**src/rtl/spi_slv.sv**
```systemverilog
// -----------------------------------------------------------------------------
// spi_slv -- SPI mode-0 slave (responder), MSB first.
//
// SCLK, SS_N and MOSI are oversampled on clk through a two-flop synchroniser
// plus one delay flop used for edge detection. One MOSI bit is captured per
// SCLK rising edge. MISO advances one bit per SCLK falling edge. The transmit
// word comes from a single-entry hold register that is loaded through a
// valid/ready handshake. When SS_N deasserts, the received word, its bit count
// and an overflow flag are published along with a one-cycle rx_valid.
//
// Ports:
//   clk, sresetn      system clock, synchronous active-low reset
//   SCLK, SS_N, MOSI  asynchronous SPI inputs from the master
//   MISO, MISO_OE     registered slave data out and its pad output enable
//   tx_data/valid/rdy transmit word handshake into the hold register
//   tx_udr            pulse: a transfer started while the hold register was empty
//   rx_data/len/ovf   received word (right-justified), bit count, overflow flag
//   rx_valid          pulse: rx_* outputs were just updated
//   busy              a transfer is in progress (FSM ACTIVE)
// -----------------------------------------------------------------------------
module spi_slv #(
    parameter int SPI_MAXLEN = 16,
    parameter int CLK_DIVIDE = 100
) (
    input  logic                          clk,
    input  logic                          sresetn,
    input  logic                          SCLK,
    input  logic                          SS_N,
    input  logic                          MOSI,
    output logic                          MISO,
    output logic                          MISO_OE,
    input  logic [SPI_MAXLEN-1:0]         tx_data,
    input  logic                          tx_valid,
    output logic                          tx_rdy,
    output logic                          tx_udr,
    output logic [SPI_MAXLEN-1:0]         rx_data,
    output logic [$clog2(SPI_MAXLEN):0]   rx_len,
    output logic                          rx_valid,
    output logic                          rx_ovf,
    output logic                          busy
);

    localparam int CW = $clog2(SPI_MAXLEN) + 1;

    // The oversampler needs several clk cycles per SCLK half period.
    if (CLK_DIVIDE < 8) begin : g_div_chk
        $error("spi_slv: CLK_DIVIDE must be at least 8");
    end

    typedef enum logic [1:0] {
        IDLE   = 2'd0,
        ACTIVE = 2'd1,
        DONE   = 2'd2
    } state_e;

    // Synchroniser chains: [0]=s1, [1]=s2, [2]=s3 (edge-detect delay).
    logic [2:0] sclk_sync_q, ss_sync_q, mosi_sync_q;

    state_e                state_q, state_d;
    logic [SPI_MAXLEN-1:0] hold_q, hold_d;
    logic                  hold_full_q, hold_full_d;
    logic [SPI_MAXLEN-1:0] shift_tx_q, shift_tx_d;
    logic [SPI_MAXLEN-1:0] rx_shift_q, rx_shift_d;
    logic [CW-1:0]         bit_cnt_q, bit_cnt_d;
    logic                  ovf_q, ovf_d;
    logic                  miso_q, miso_d;
    logic                  tx_udr_q, tx_udr_d;
    logic [SPI_MAXLEN-1:0] rx_data_q, rx_data_d;
    logic [CW-1:0]         rx_len_q, rx_len_d;
    logic                  rx_valid_q, rx_valid_d;
    logic                  rx_ovf_q, rx_ovf_d;
    logic                  pend_q, pend_d;

    logic                  sclk_rise, sclk_fall, ss_rise, ss_fall, mosi_s2;
    logic [SPI_MAXLEN-1:0] len_mask;

    assign sclk_rise =  sclk_sync_q[1] & ~sclk_sync_q[2];
    assign sclk_fall = ~sclk_sync_q[1] &  sclk_sync_q[2];
    assign ss_rise   =  ss_sync_q[1]   & ~ss_sync_q[2];
    assign ss_fall   = ~ss_sync_q[1]   &  ss_sync_q[2];
    assign mosi_s2   =  mosi_sync_q[1];

    // Keeps only the low bit_cnt bits of rx_shift; bits above that are stale
    // leftovers from an earlier, longer transfer.
    always_comb begin
        len_mask = '0;
        for (int i = 0; i < SPI_MAXLEN; i++) begin
            len_mask[i] = (CW'(i) < bit_cnt_q);
        end
    end

    always_comb begin
        state_d     = state_q;
        hold_d      = hold_q;
        hold_full_d = hold_full_q;
        shift_tx_d  = shift_tx_q;
        rx_shift_d  = rx_shift_q;
        bit_cnt_d   = bit_cnt_q;
        ovf_d       = ovf_q;
        miso_d      = miso_q;
        tx_udr_d    = 1'b0;
        rx_data_d   = rx_data_q;
        rx_len_d    = rx_len_q;
        rx_valid_d  = 1'b0;
        rx_ovf_d    = rx_ovf_q;
        pend_d      = pend_q;

        case (state_q)
            IDLE: begin
                miso_d = 1'b0;
                if (ss_fall || pend_q) begin
                    pend_d = 1'b0;
                    if (hold_full_q) begin
                        shift_tx_d  = hold_q;
                        hold_full_d = 1'b0;
                    end else begin
                        shift_tx_d = '0;
                        tx_udr_d   = 1'b1;
                    end
                    bit_cnt_d = '0;
                    ovf_d     = 1'b0;
                    miso_d    = shift_tx_d[SPI_MAXLEN-1];
                    state_d   = ACTIVE;
                end
            end

            ACTIVE: begin
                if (ss_rise) begin
                    // Results are registered on the way into DONE so that
                    // rx_valid and rx_data/len/ovf are visible during the DONE
                    // cycle together. SCLK edges in this cycle are dropped.
                    state_d = DONE;
                    miso_d  = 1'b0;
                    if (bit_cnt_q != '0) begin
                        rx_data_d  = rx_shift_q & len_mask;
                        rx_len_d   = bit_cnt_q;
                        rx_ovf_d   = ovf_q;
                        rx_valid_d = 1'b1;
                    end
                end else begin
                    if (sclk_rise) begin
                        rx_shift_d = {rx_shift_q[SPI_MAXLEN-2:0], mosi_s2};
                        if (bit_cnt_q == CW'(SPI_MAXLEN)) begin
                            ovf_d = 1'b1;
                        end else begin
                            bit_cnt_d = bit_cnt_q + 1'b1;
                        end
                    end
                    if (sclk_fall) begin
                        shift_tx_d = shift_tx_q << 1;
                        miso_d     = shift_tx_q[SPI_MAXLEN-2];
                    end
                end
            end

            DONE: begin
                miso_d  = 1'b0;
                // An SS_N fall seen here is remembered and served from IDLE.
                if (ss_fall) begin
                    pend_d = 1'b1;
                end
                state_d = IDLE;
            end

            default: begin
                state_d = IDLE;
                miso_d  = 1'b0;
            end
        endcase

        // A load only happens while the hold register is empty, so it never
        // collides with the hand-off above; a word arriving in the same cycle
        // as the SS_N fall waits here for the next transfer.
        if (tx_valid && !hold_full_q) begin
            hold_d      = tx_data;
            hold_full_d = 1'b1;
        end
    end

    always_ff @(posedge clk) begin
        if (!sresetn) begin
            sclk_sync_q <= '0;
            ss_sync_q   <= '0;
            mosi_sync_q <= '0;
            state_q     <= IDLE;
            hold_q      <= '0;
            hold_full_q <= 1'b0;
            shift_tx_q  <= '0;
            rx_shift_q  <= '0;
            bit_cnt_q   <= '0;
            ovf_q       <= 1'b0;
            miso_q      <= 1'b0;
            tx_udr_q    <= 1'b0;
            rx_data_q   <= '0;
            rx_len_q    <= '0;
            rx_valid_q  <= 1'b0;
            rx_ovf_q    <= 1'b0;
            pend_q      <= 1'b0;
        end else begin
            sclk_sync_q <= {sclk_sync_q[1:0], SCLK};
            ss_sync_q   <= {ss_sync_q[1:0], SS_N};
            mosi_sync_q <= {mosi_sync_q[1:0], MOSI};
            state_q     <= state_d;
            hold_q      <= hold_d;
            hold_full_q <= hold_full_d;
            shift_tx_q  <= shift_tx_d;
            rx_shift_q  <= rx_shift_d;
            bit_cnt_q   <= bit_cnt_d;
            ovf_q       <= ovf_d;
            miso_q      <= miso_d;
            tx_udr_q    <= tx_udr_d;
            rx_data_q   <= rx_data_d;
            rx_len_q    <= rx_len_d;
            rx_valid_q  <= rx_valid_d;
            rx_ovf_q    <= rx_ovf_d;
            pend_q      <= pend_d;
        end
    end

    assign MISO     = miso_q;
    assign MISO_OE  = (state_q == ACTIVE);
    assign busy     = (state_q == ACTIVE);
    assign tx_rdy   = ~hold_full_q;
    assign tx_udr   = tx_udr_q;
    assign rx_data  = rx_data_q;
    assign rx_len   = rx_len_q;
    assign rx_valid = rx_valid_q;
    assign rx_ovf   = rx_ovf_q;

endmodule

```
**config.mk**
```make
export PLATFORM = ihp-sg13g2
export DESIGN_NAME = spi_slv
export DESIGN_NICKNAME = d
export VERILOG_FILES = /design/src/rtl/spi_slv.sv
export SDC_FILE = /design/constraint.sdc
export NUM_CORES = 1
export LEC_CHECK = 0
export BUFFER_PORTS_ARGS = -buffer_cell sg13g2_buf_2
export CELL_PAD_IN_SITES_DETAIL_PLACEMENT = 1
export CELL_PAD_IN_SITES_GLOBAL_PLACEMENT = 1
export CORE_ASPECT_RATIO = 0.6
export CORE_UTILIZATION = 40
export DETAILED_ROUTE_END_ITERATION = 8
export HOLD_SLACK_MARGIN = 0.15
export PLACE_DENSITY = 0.75
export SETUP_SLACK_MARGIN = 0.3
export SLEW_MARGIN = 20
export SYNTH_ARGS = -nofsm -noshare
export SYNTH_HDL_FRONTEND = slang
export SYNTH_SLANG_ARGS = --single-unit
```
**constraint.sdc**
```tcl
create_clock -name clk -period 1 [get_ports clk]
set_clock_uncertainty 0.05 [all_clocks]
set_input_delay 0 -clock clk [delete_from_list [all_inputs] [get_ports clk]]
set_output_delay 0 -clock clk [all_outputs]
set_load 0.01 [all_outputs]
```
==> results.toml, run 1 <==
[status]
outcome = "complete, but fails checks"
failed_checks = "negative hold slack, max-fanout violations, negative setup slack"

[finish]
final_cell_mix = "90 x tiehi, 83 x dfrbpq_1, 73 x buf_2, 55 x buf_1, 49 x o21ai_1"
fin_nets = 749
area_growth_pct = 52.3
drive_above_1_share_pct = 32.2
final_common_cell = "tiehi"
regArea_mm2 = 0.00442
fillers = 1189
fin_util_pct = 62.8
multi_input_area_mm2 = 0.00331
diodes = 0

[setup_path]
worstPathMaxFanout = 7
crit_type = "register to register"
crit_chain = "buf_2 > nor2_2 > o21ai_1 > buf_4 > buf_8 > buf_8 > nand2_2 > o21ai_1"
startpoint_type = "register"
cp-end-kind = "register"
cp_slowest_cell = "dfrbpq_2"
cp_data_arrival_time_ns = 1.29
path_buf_inv = 4
cp_top_family = "buffers and inverters"
cp_slowest_stage_delay_ns = 0.20
required_ns = 1.10

[drt]
drt_first_pass_iters = 4
num_vias = 4404
wire_per_inst_um = 31.8
ant_nets = 0
routed_via_density = 5.95
metal2_length_um = 12300
first_iter_violations = 304
drc = 0
drt_wl_total_um = 23500
wl_metal4_um = 960
wl_metal3_um = 10200

[timing]
tightest_slew_ns = 0.239
final.setup.worst_slack_ns = -0.187
rsz0062_at_grt = "yes"
holdWs_ns = -0.0111
fin_crit_ns = 1.19
max_freq_mhz = 843
drv_fanout = 1
relSlewSlack_pct = 90.5
period_share_pct = 119
slew_viol_final = 0
setup_viol_count_final = 63
hold_viol = 2

[global_route]
antenna_found_initial = 0
grt_pass1_vias = 4572
grt_max_degree = 17
grtUsageTotal_pct = 9.25
gr-total-overflow = 0
grt_pass1_wl_um = 32300

[cts]
cts.clk_slew.worst_paths_ns = 0.03
cts_buffers = 17
h-tree-depth = 4
clk_latency_ns = 0.30
clk_path_buf_depth = 2
cts_tree = "built"
cts-root-buf = "buf_8"
cts_sinks = 90

[die]
initial_core_util_pct = 41.2
core_mm2 = 0.0192
die_h_um = 144
taps = 0
rows = 28
die_w_um = 216
die_area_mm2 = 0.0311
num_io_pins = 50

[yosys]
synth.area.top_cells = "dfrbpq_1 56%, nand2_1 6.4%, a21oi_1 6.1%"
synth_warnings = 1
synth_area_mm2 = 0.00790
synth_area_leader_cell = "dfrbpq_1"
avgSynthCellArea_um2 = 16.8
seq_area_frac_synth_pct = 55.8
syn_inst = 470
synth_top_area_share_pct = 55.8
synth_seq_cells = 90
synthDistinctLibCells = 31

[pwr]
power_density_mw_per_mm2 = 767
vdd_drop_max_mv = 16.8
power_mw = 9.23
p_leak_nw = 468

[hold_path]
hp-class = "primary input to register"

[place]
gp_routability_congestion = 0.478
portBuffers = 49
dpl.hpwl_um = 13600

[job]
timing.max_cap.violations = 0
[metal layers]
metal | GRT usage, % | share of wire, % | vias up
Metal5 | 0 | 0.15 | -
Metal4 | 0.225 | 4.1 | 8
Metal3 | 14.8 | 44 | 132
Metal2 | 23.2 | 52 | 2124
Metal1 | - | - | 2140
[where the power goes]
| group | internal [mW] | switching (mW) | total [mW] |
|---|---|---|---|
| Combinational | 0.284 | 0.272 | 0.556 |
| Sequential | 4.94 | 0.0271 | 4.97 |
| Clock | 2.51 | 1.19 | 3.70 |
[cells in the mapped netlist]
cell type / instances
and2_1: 11
nand4_1: 26
buf_1: 28
nor2b_1: 3
nor2_2: 1
nand3b_1: 3
nand2b_1: 23
buf_4: 6
nor2_1: 12
nand3_1: 26
nor2b_2: 1
a21o_1: 14
or2_1: 2
a21oi_2: 9
buf_2: 8
inv_2: 1
and3_1: 1
buf_8: 2
nand2_2: 10
nor3_2: 1
a22oi_1: 2
dfrbpq_1: 90
nor4_1: 2
a21oi_1: 53
nand2_1: 70
tiehi: 1
o21ai_1: 49
a221oi_1: 1
inv_1: 7
or3_1: 1
nor3_1: 6
[final timing paths]
path	from	to	slack [ns]	cells after the start
min	sresetn	bit_cnt_q[3]$_SDFFE_PN0P_	-0.01	3
max reg2reg	state_q[0]$_SDFFE_PN0P_	bit_cnt_q[3]$_SDFFE_PN0P_	-0.19	8
max	state_q[0]$_SDFFE_PN0P_	bit_cnt_q[3]$_SDFFE_PN0P_	-0.19	8
min reg2reg	sclk_sync_q[0]$_SDFF_PN0_	sclk_sync_q[1]$_SDFF_PN0_	0.21	1
[worst min-delay path: stages]
cell and delay [ns]:
buf_2 0.10, nand2_1 0.09, o21ai_1 0.10
[sequential cells by signal, indices dropped and copies added (netlist names), 2 cells and up]
| signal | flops |
|---|---|
| sclk_sync_q | 3 |
| rx_shift_q | 16 |
| bit_cnt_q | 5 |
| mosi_sync_q | 2 |
| rx_len | 5 |
| shift_tx_q | 15 |
| ss_sync_q | 3 |
| state_q | 2 |
| rx_data | 16 |
| hold_q | 16 |
[area by class of cell]
class / instances / share of cell area [%]
clock buffer: 26 / 6.77
clock inverter: 6 / 0.272
inverter: 8 / 0.528
multi-input combinational: 327 / 27.5
sequential: 90 / 36.8
tie: 90 / 5.43
timing repair buffer: 193 / 22.7
[through the flow]
stage	std cells	setup slack [ns]	TNS (ns)	instance area [um2]
floorplan	559	0.0103	0	8740
global placement	654	-0.0712	-1.55	9560
detailed placement	654	-0.118	-4.45	9560
CTS	725	-0.0529	-1.35	11500
global route	740	-0.254	-8.90	12000
finish	740	-0.187	-5.47	12000
[logic make-up (layout without fill, tap and decap cells)]
kind of cell | count (synthesis) | after routing | share of synthesized area (%)
simple gates | 199 | 199 | 22.2
compound gates | 128 | 128 | 16.1
flops | 90 | 90 | 55.8
buf+inv | 52 | 233 | 5.77
other cells | 1 | 90 | 0.0919
[repair_timing]
action | in CTS | in global routing
hold endpoints to repair | 41 | 47
hold buffers | 20 | 1
endpoints found under the setup margin | 85 | 93
pin swaps | 68 | 57
gates cloned | 0 | 0
gates resized for setup | 86 | 66
setup buffers | 19 | 15
(Power assumes the default switching activity.)
==> inputs of run 2 (changes only) <==
Settings changed: CORE_UTILIZATION 40 to 42, GPL_TIMING_DRIVEN set to 0, PLACE_DENSITY 0.75 to unset, PLACE_DENSITY_LB_ADDON set to 0.1.
==> run 2 against run 1 <==
  * The flow still finishes with violations (negative hold slack, max-fanout violations, negative setup slack)
  * Non-clock buffer count grew 29
  * Clock power grew 4%
  * Combinational power grew 27%
  * Wire length grew 27%
  * Total power grew 3.4%
  * Sequential cell count is the same
  * Worst setup slack lost 0.098 ns
  * Via count grew 12%
  * Fmax shrank 7.6%
  * Global-route usage grew 2.5 points
  * Critical endpoint is now rx_data[3]$_SDFFE_PN0P_
==> results.toml, run 2 (same netlist as run 1, synthesis figures left out) <==
[pwr]
p_clk_share_pct = 40.5
p_sw_mw = 1.73
power_density_mw_per_mm2 = 744
comb_power_share_pct = 7.4
p_leak_nw = 361
sw_frac_of_total_pct = 18.1
p_int_mw = 7.82
vdd_drop_max_mv = 13.9
power_mw = 9.55
seqPwrFrac_pct = 52.2

[finish]
final_cell_mix = "90 x tiehi, 84 x dfrbpq_1, 83 x buf_2, 67 x buf_1, 49 x o21ai_1"
fin_area_mm2 = 0.0128
drive_above_1_share_pct = 35.4
fin_cells = 769
diodes = 0
area_growth_pct = 62.4
multi_input_area_mm2 = 0.00341
regArea_mm2 = 0.00442
fillers = 1059
fin_nets = 778
final_common_cell = "tiehi"

[global_route]
grt_pass1_wl_um = 38400
gr-total-overflow = 0
grt_max_degree = 17
grt_pass1_vias = 4880
grtUsageTotal_pct = 11.8
antenna_found_initial = 0

[drt]
wl_metal4_um = 1560
wl_metal3_um = 13100
routed_via_density = 6.42
metal2_length_um = 15300
first_iter_violations = 463
drt_wl_total_um = 29900
num_vias = 4939
drc = 0
wire_per_inst_um = 38.9
drt_first_pass_iters = 4
ant_nets = 0

[setup_path]
required_ns = 1.12
worstPathMaxFanout = 7
cp-end-kind = "register"
startpoint_type = "register"
crit_type = "register to register"
cp_data_arrival_time_ns = 1.41

[timing]
rsz0062_at_grt = "yes"
tightest_slew_ns = 0.325
period_share_pct = 128
holdWs_ns = -0.0785
setup_viol_count_final = 67
setup-tns-final_ns = -12.93
drv_fanout = 1
fin_crit_ns = 1.28
max_freq_mhz = 778
final.setup.worst_slack_ns = -0.285
relSlewSlack_pct = 87.0
slew_viol_final = 0
hold_viol = 2

[place]
dp_slack_ns = -0.532
gp_routability_congestion = 0.481
dpl.hpwl_um = 15300
place_area_mm2 = 0.00946
portBuffers = 48
dpl.cell_count = 646

[cts]
cts_sinks = 90
clk_latency_ns = 0.32
h-tree-depth = 4
cts.clk_slew.worst_paths_ns = 0.03
cts_buffers = 17
postCtsHoldBufs = 21
cts_tree = "built"
cts-root-buf = "buf_8"
clk_path_buf_depth = 2

[die]
core_mm2 = 0.0180
taps = 0
die_w_um = 212
num_io_pins = 50
rows = 27
die_h_um = 141
initial_core_util_pct = 43.8
die_area_mm2 = 0.0299

[status]
failed_checks = "negative hold slack, max-fanout violations, negative setup slack"
outcome = "complete, but fails checks"

[hold_path]
hp-class = "primary input to register"

[job]
timing.max_cap.violations = 0
[run 2: power groups by stage]
stage                     Sequential (mW)  Clock (mW)  Combinational (mW)
after global placement               5.01           0               0.283
after floorplan                      5.00           0               0.196
after detailed placement             5.01           0               0.315
after CTS                            4.97        3.78               0.577
final                                4.98        3.86               0.705
after global routing                 4.98        4.05               0.736
[run 2: critical path, stage by stage, from the launching register on]
cell and delay (ns):
dfrbpq_1 0.17, nand2b_2 0.12, buf_8 0.10, buf_1 0.07
nor2_2 0.08, buf_2 0.11, buf_8 0.08, buf_2 0.09
nand3b_1 0.13, a21oi_1 0.12
[run 2: what timing repair did]
| action | CTS | global route |
|---|---|---|
| setup endpoints to repair | 92 | 94 |
| setup buffers | 50 | 21 |
| resized for setup | 191 | 56 |
| pin swaps | 82 | 53 |
| hold endpoints to repair | 37 | 7 |
[run 2: worst paths after layout]
check	slack (ns)	cells past startpoint	to	start
setup / recovery	-0.28	9	rx_data[3]$_SDFFE_PN0P_	state_q[1]$_SDFFE_PN0P_
hold / removal	-0.08	3	bit_cnt_q[4]$_SDFFE_PN0P_	sresetn
setup reg to reg	-0.28	9	rx_data[3]$_SDFFE_PN0P_	state_q[1]$_SDFFE_PN0P_
hold reg to reg	0.22	1	sclk_sync_q[1]$_SDFF_PN0_	sclk_sync_q[0]$_SDFF_PN0_
[run 2: final cells by class]
| type | instances | share of cell area [%] |
|---|---|---|
| flip-flops and latches | 90 | 34.5 |
| multi-input cells | 327 | 26.5 |
| repair buffers | 178 | 20.1 |
| plain buffers | 44 | 6.70 |
| clock buffers | 26 | 6.35 |
| tie cells | 90 | 5.09 |
| inverters | 8 | 0.537 |
| clock inverters | 6 | 0.255 |
[run 2: per-stage QoR]
step / hold slack (ns) / util (%)
2_1_floorplan: 0.0413 / -
3_3_place_gp: 0.105 / 50.9
3_5_place_dp: 0.108 / 52.5
4_1_cts: -0.100 / 68.4
5_1_grt: -0.111 / 71.2
6_report: -0.0785 / 71.2
[run 2: layer usage]
metal	part of all wire [%]	track usage [%]	up-vias
Metal1	-	-	2193
Metal2	51	29.0	2479
Metal3	44	19.0	262
Metal4	5.2	0.227	5
Metal5	0.097	0	-
==> inputs of run 3 (changes only) <==
Settings changed: GPL_TIMING_DRIVEN 0 to unset.
==> run 3 against run 2 <==
  * The flow finishes with violations (max-fanout violations, negative setup slack)
  * Via count shrank 11%
  * Combinational power shrank 20%
  * Core utilization shrank 3.0 points
  * Worst setup slack gained 0.085 ns
  * Sequential cell count is the same
  * Register-to-register slack gained 0.09 ns
  * Critical path depth shrank 2
  * Non-clock buffer count shrank 21
  * Critical path type unchanged
  * Largest power group unchanged
==> results.toml, run 3 (same netlist as run 1, synthesis figures left out) <==
[job]
timing.max_cap.violations = 0

[place]
gp_routability_congestion = 0.484
dpl.hpwl_um = 13900
dp_slack_ns = -0.144
portBuffers = 49

[timing]
final.setup.worst_slack_ns = -0.200
hold_viol = 0
relSlewSlack_pct = 87.7
rsz0062_at_grt = "yes"
max_freq_mhz = 834
drv_fanout = 1
holdWs_ns = 0.0787
period_share_pct = 120
slew_viol_final = 0
fin_crit_ns = 1.20
tightest_slew_ns = 0.308
setup_viol_count_final = 71

[cts]
clk_latency_ns = 0.30
clk_path_buf_depth = 2
cts_sinks = 90
h-tree-depth = 4
cts_buffers = 17
cts.clk_slew.worst_paths_ns = 0.03
cts_tree = "built"
cts-root-buf = "buf_8"

[setup_path]
path_buf_inv = 3
cp_slowest_stage_delay_ns = 0.19
cp_data_arrival_time_ns = 1.30
startpoint_type = "register"
cp_slowest_cell = "dfrbpq_2"
crit_chain = "nand2b_2 > buf_2 > inv_4 > nand3_1 > and2_2 > buf_8 > o21ai_1"
cp-end-kind = "register"
cp_top_family = "simple AND/OR/NAND/NOR gates"
critical_path_depth = 7
r2r_cells = 7
crit_type = "register to register"
required_ns = 1.10
worstPathMaxFanout = 8

[drt]
first_iter_violations = 451
drt_wl_total_um = 23700
routed_via_density = 5.86
drc = 0
wire_per_inst_um = 31.7
ant_nets = 0
num_vias = 4383
drt_first_pass_iters = 4

[finish]
fin_nets = 757
drive_above_1_share_pct = 34.8
area_growth_pct = 55.7
diodes = 0
final_cell_mix = "90 x tiehi, 81 x dfrbpq_1, 69 x buf_2, 61 x buf_1, 52 x nand2_2"
fillers = 1105
regArea_mm2 = 0.00443
fin_util_pct = 68.2
multi_input_area_mm2 = 0.00339
final_common_cell = "tiehi"

[hold_path]
hp-class = "primary input to register"
hold_depth = 6

[pwr]
comb_power_share_pct = 6.1
p_sw_mw = 1.53
vdd_drop_max_mv = 15.3
sw_frac_of_total_pct = 16.5
p_clk_share_pct = 40.4
seqPwrFrac_pct = 53.6
p_leak_nw = 385
power_density_mw_per_mm2 = 755
p_int_mw = 7.75

[global_route]
grt_max_degree = 17
grt_pass1_wl_um = 32100
gr-total-overflow = 0
grt_pass1_vias = 4619
antenna_found_initial = 0
grtUsageTotal_pct = 9.44

[die]
core_mm2 = 0.0180
die_w_um = 212
rows = 27
initial_core_util_pct = 43.8
die_h_um = 141
num_io_pins = 50
taps = 0
die_area_mm2 = 0.0299

[status]
outcome = "complete, but fails checks"
failed_checks = "max-fanout violations, negative setup slack"
## run 3: power by group through the flow
stage | clock network [mW] | logic [mW] | registers [mW]
2_1_floorplan | 0 | 0.196 | 5.00
3_3_place_gp | 0 | 0.317 | 5.01
3_5_place_dp | 0 | 0.327 | 5.01
4_1_cts | 3.75 | 0.461 | 4.97
5_1_grt | 3.93 | 0.604 | 4.97
6_report | 3.75 | 0.566 | 4.97
## run 3: worst paths after layout
path | start | to | slack (ns)
max | state_q[1]$_SDFFE_PN0P_ | shift_tx_q[7]$_SDFFE_PN0P_ | -0.20
min reg2reg | sclk_sync_q[0]$_SDFF_PN0_ | sclk_sync_q[1]$_SDFF_PN0_ | 0.21
min | tx_valid | hold_full_q$_SDFFE_PN0P_ | 0.08
max reg2reg | state_q[1]$_SDFFE_PN0P_ | shift_tx_q[7]$_SDFFE_PN0P_ | -0.20
## run 3: worst min-delay path, stage by stage
cell and delay (ns):
buf_2 0.06, nor2b_2 0.10, buf_2 0.09, buf_8 0.08
a21oi_2 0.04, nor2_1 0.03
## run 3: per-layer routing
layer	global-route usage (%)	up-vias	wire (um)
Metal3	15.4	114	10300
Metal1	-	2140	-
Metal4	0.0909	0	761
Metal5	0	-	0
Metal2	23.1	2129	12700
## run 3: what timing repair did
action | CTS | global route
gates cloned | 0 | 0
hold buffers | 20 | 1
pin swaps | 74 | 29
gates resized for setup | 106 | 60
endpoints found under the hold margin | 45 | 41
setup buffers | 14 | 18
endpoints found under the setup margin | 85 | 94
## run 3: layout make-up
type,instances,area share [%]
clock buffers,26,6.63
repair buffers,201,23.8
clock inverters,6,0.266
multi-input cells,327,27.6
tie cells,90,5.31
inverters,8,0.413
flip-flops and latches,90,36.0
## run 3: metrics by stage
stage	power, mW	instance area [um2]	cells	setup TNS [ns]
2_1_floorplan	5.19	8740	559	0
3_3_place_gp	5.33	9730	664	-1.87
3_5_place_dp	5.34	9730	664	-6.14
4_1_cts	9.18	11700	730	-6.31
5_1_grt	9.50	12300	748	-10.51
6_report	9.28	12300	748	-7.41
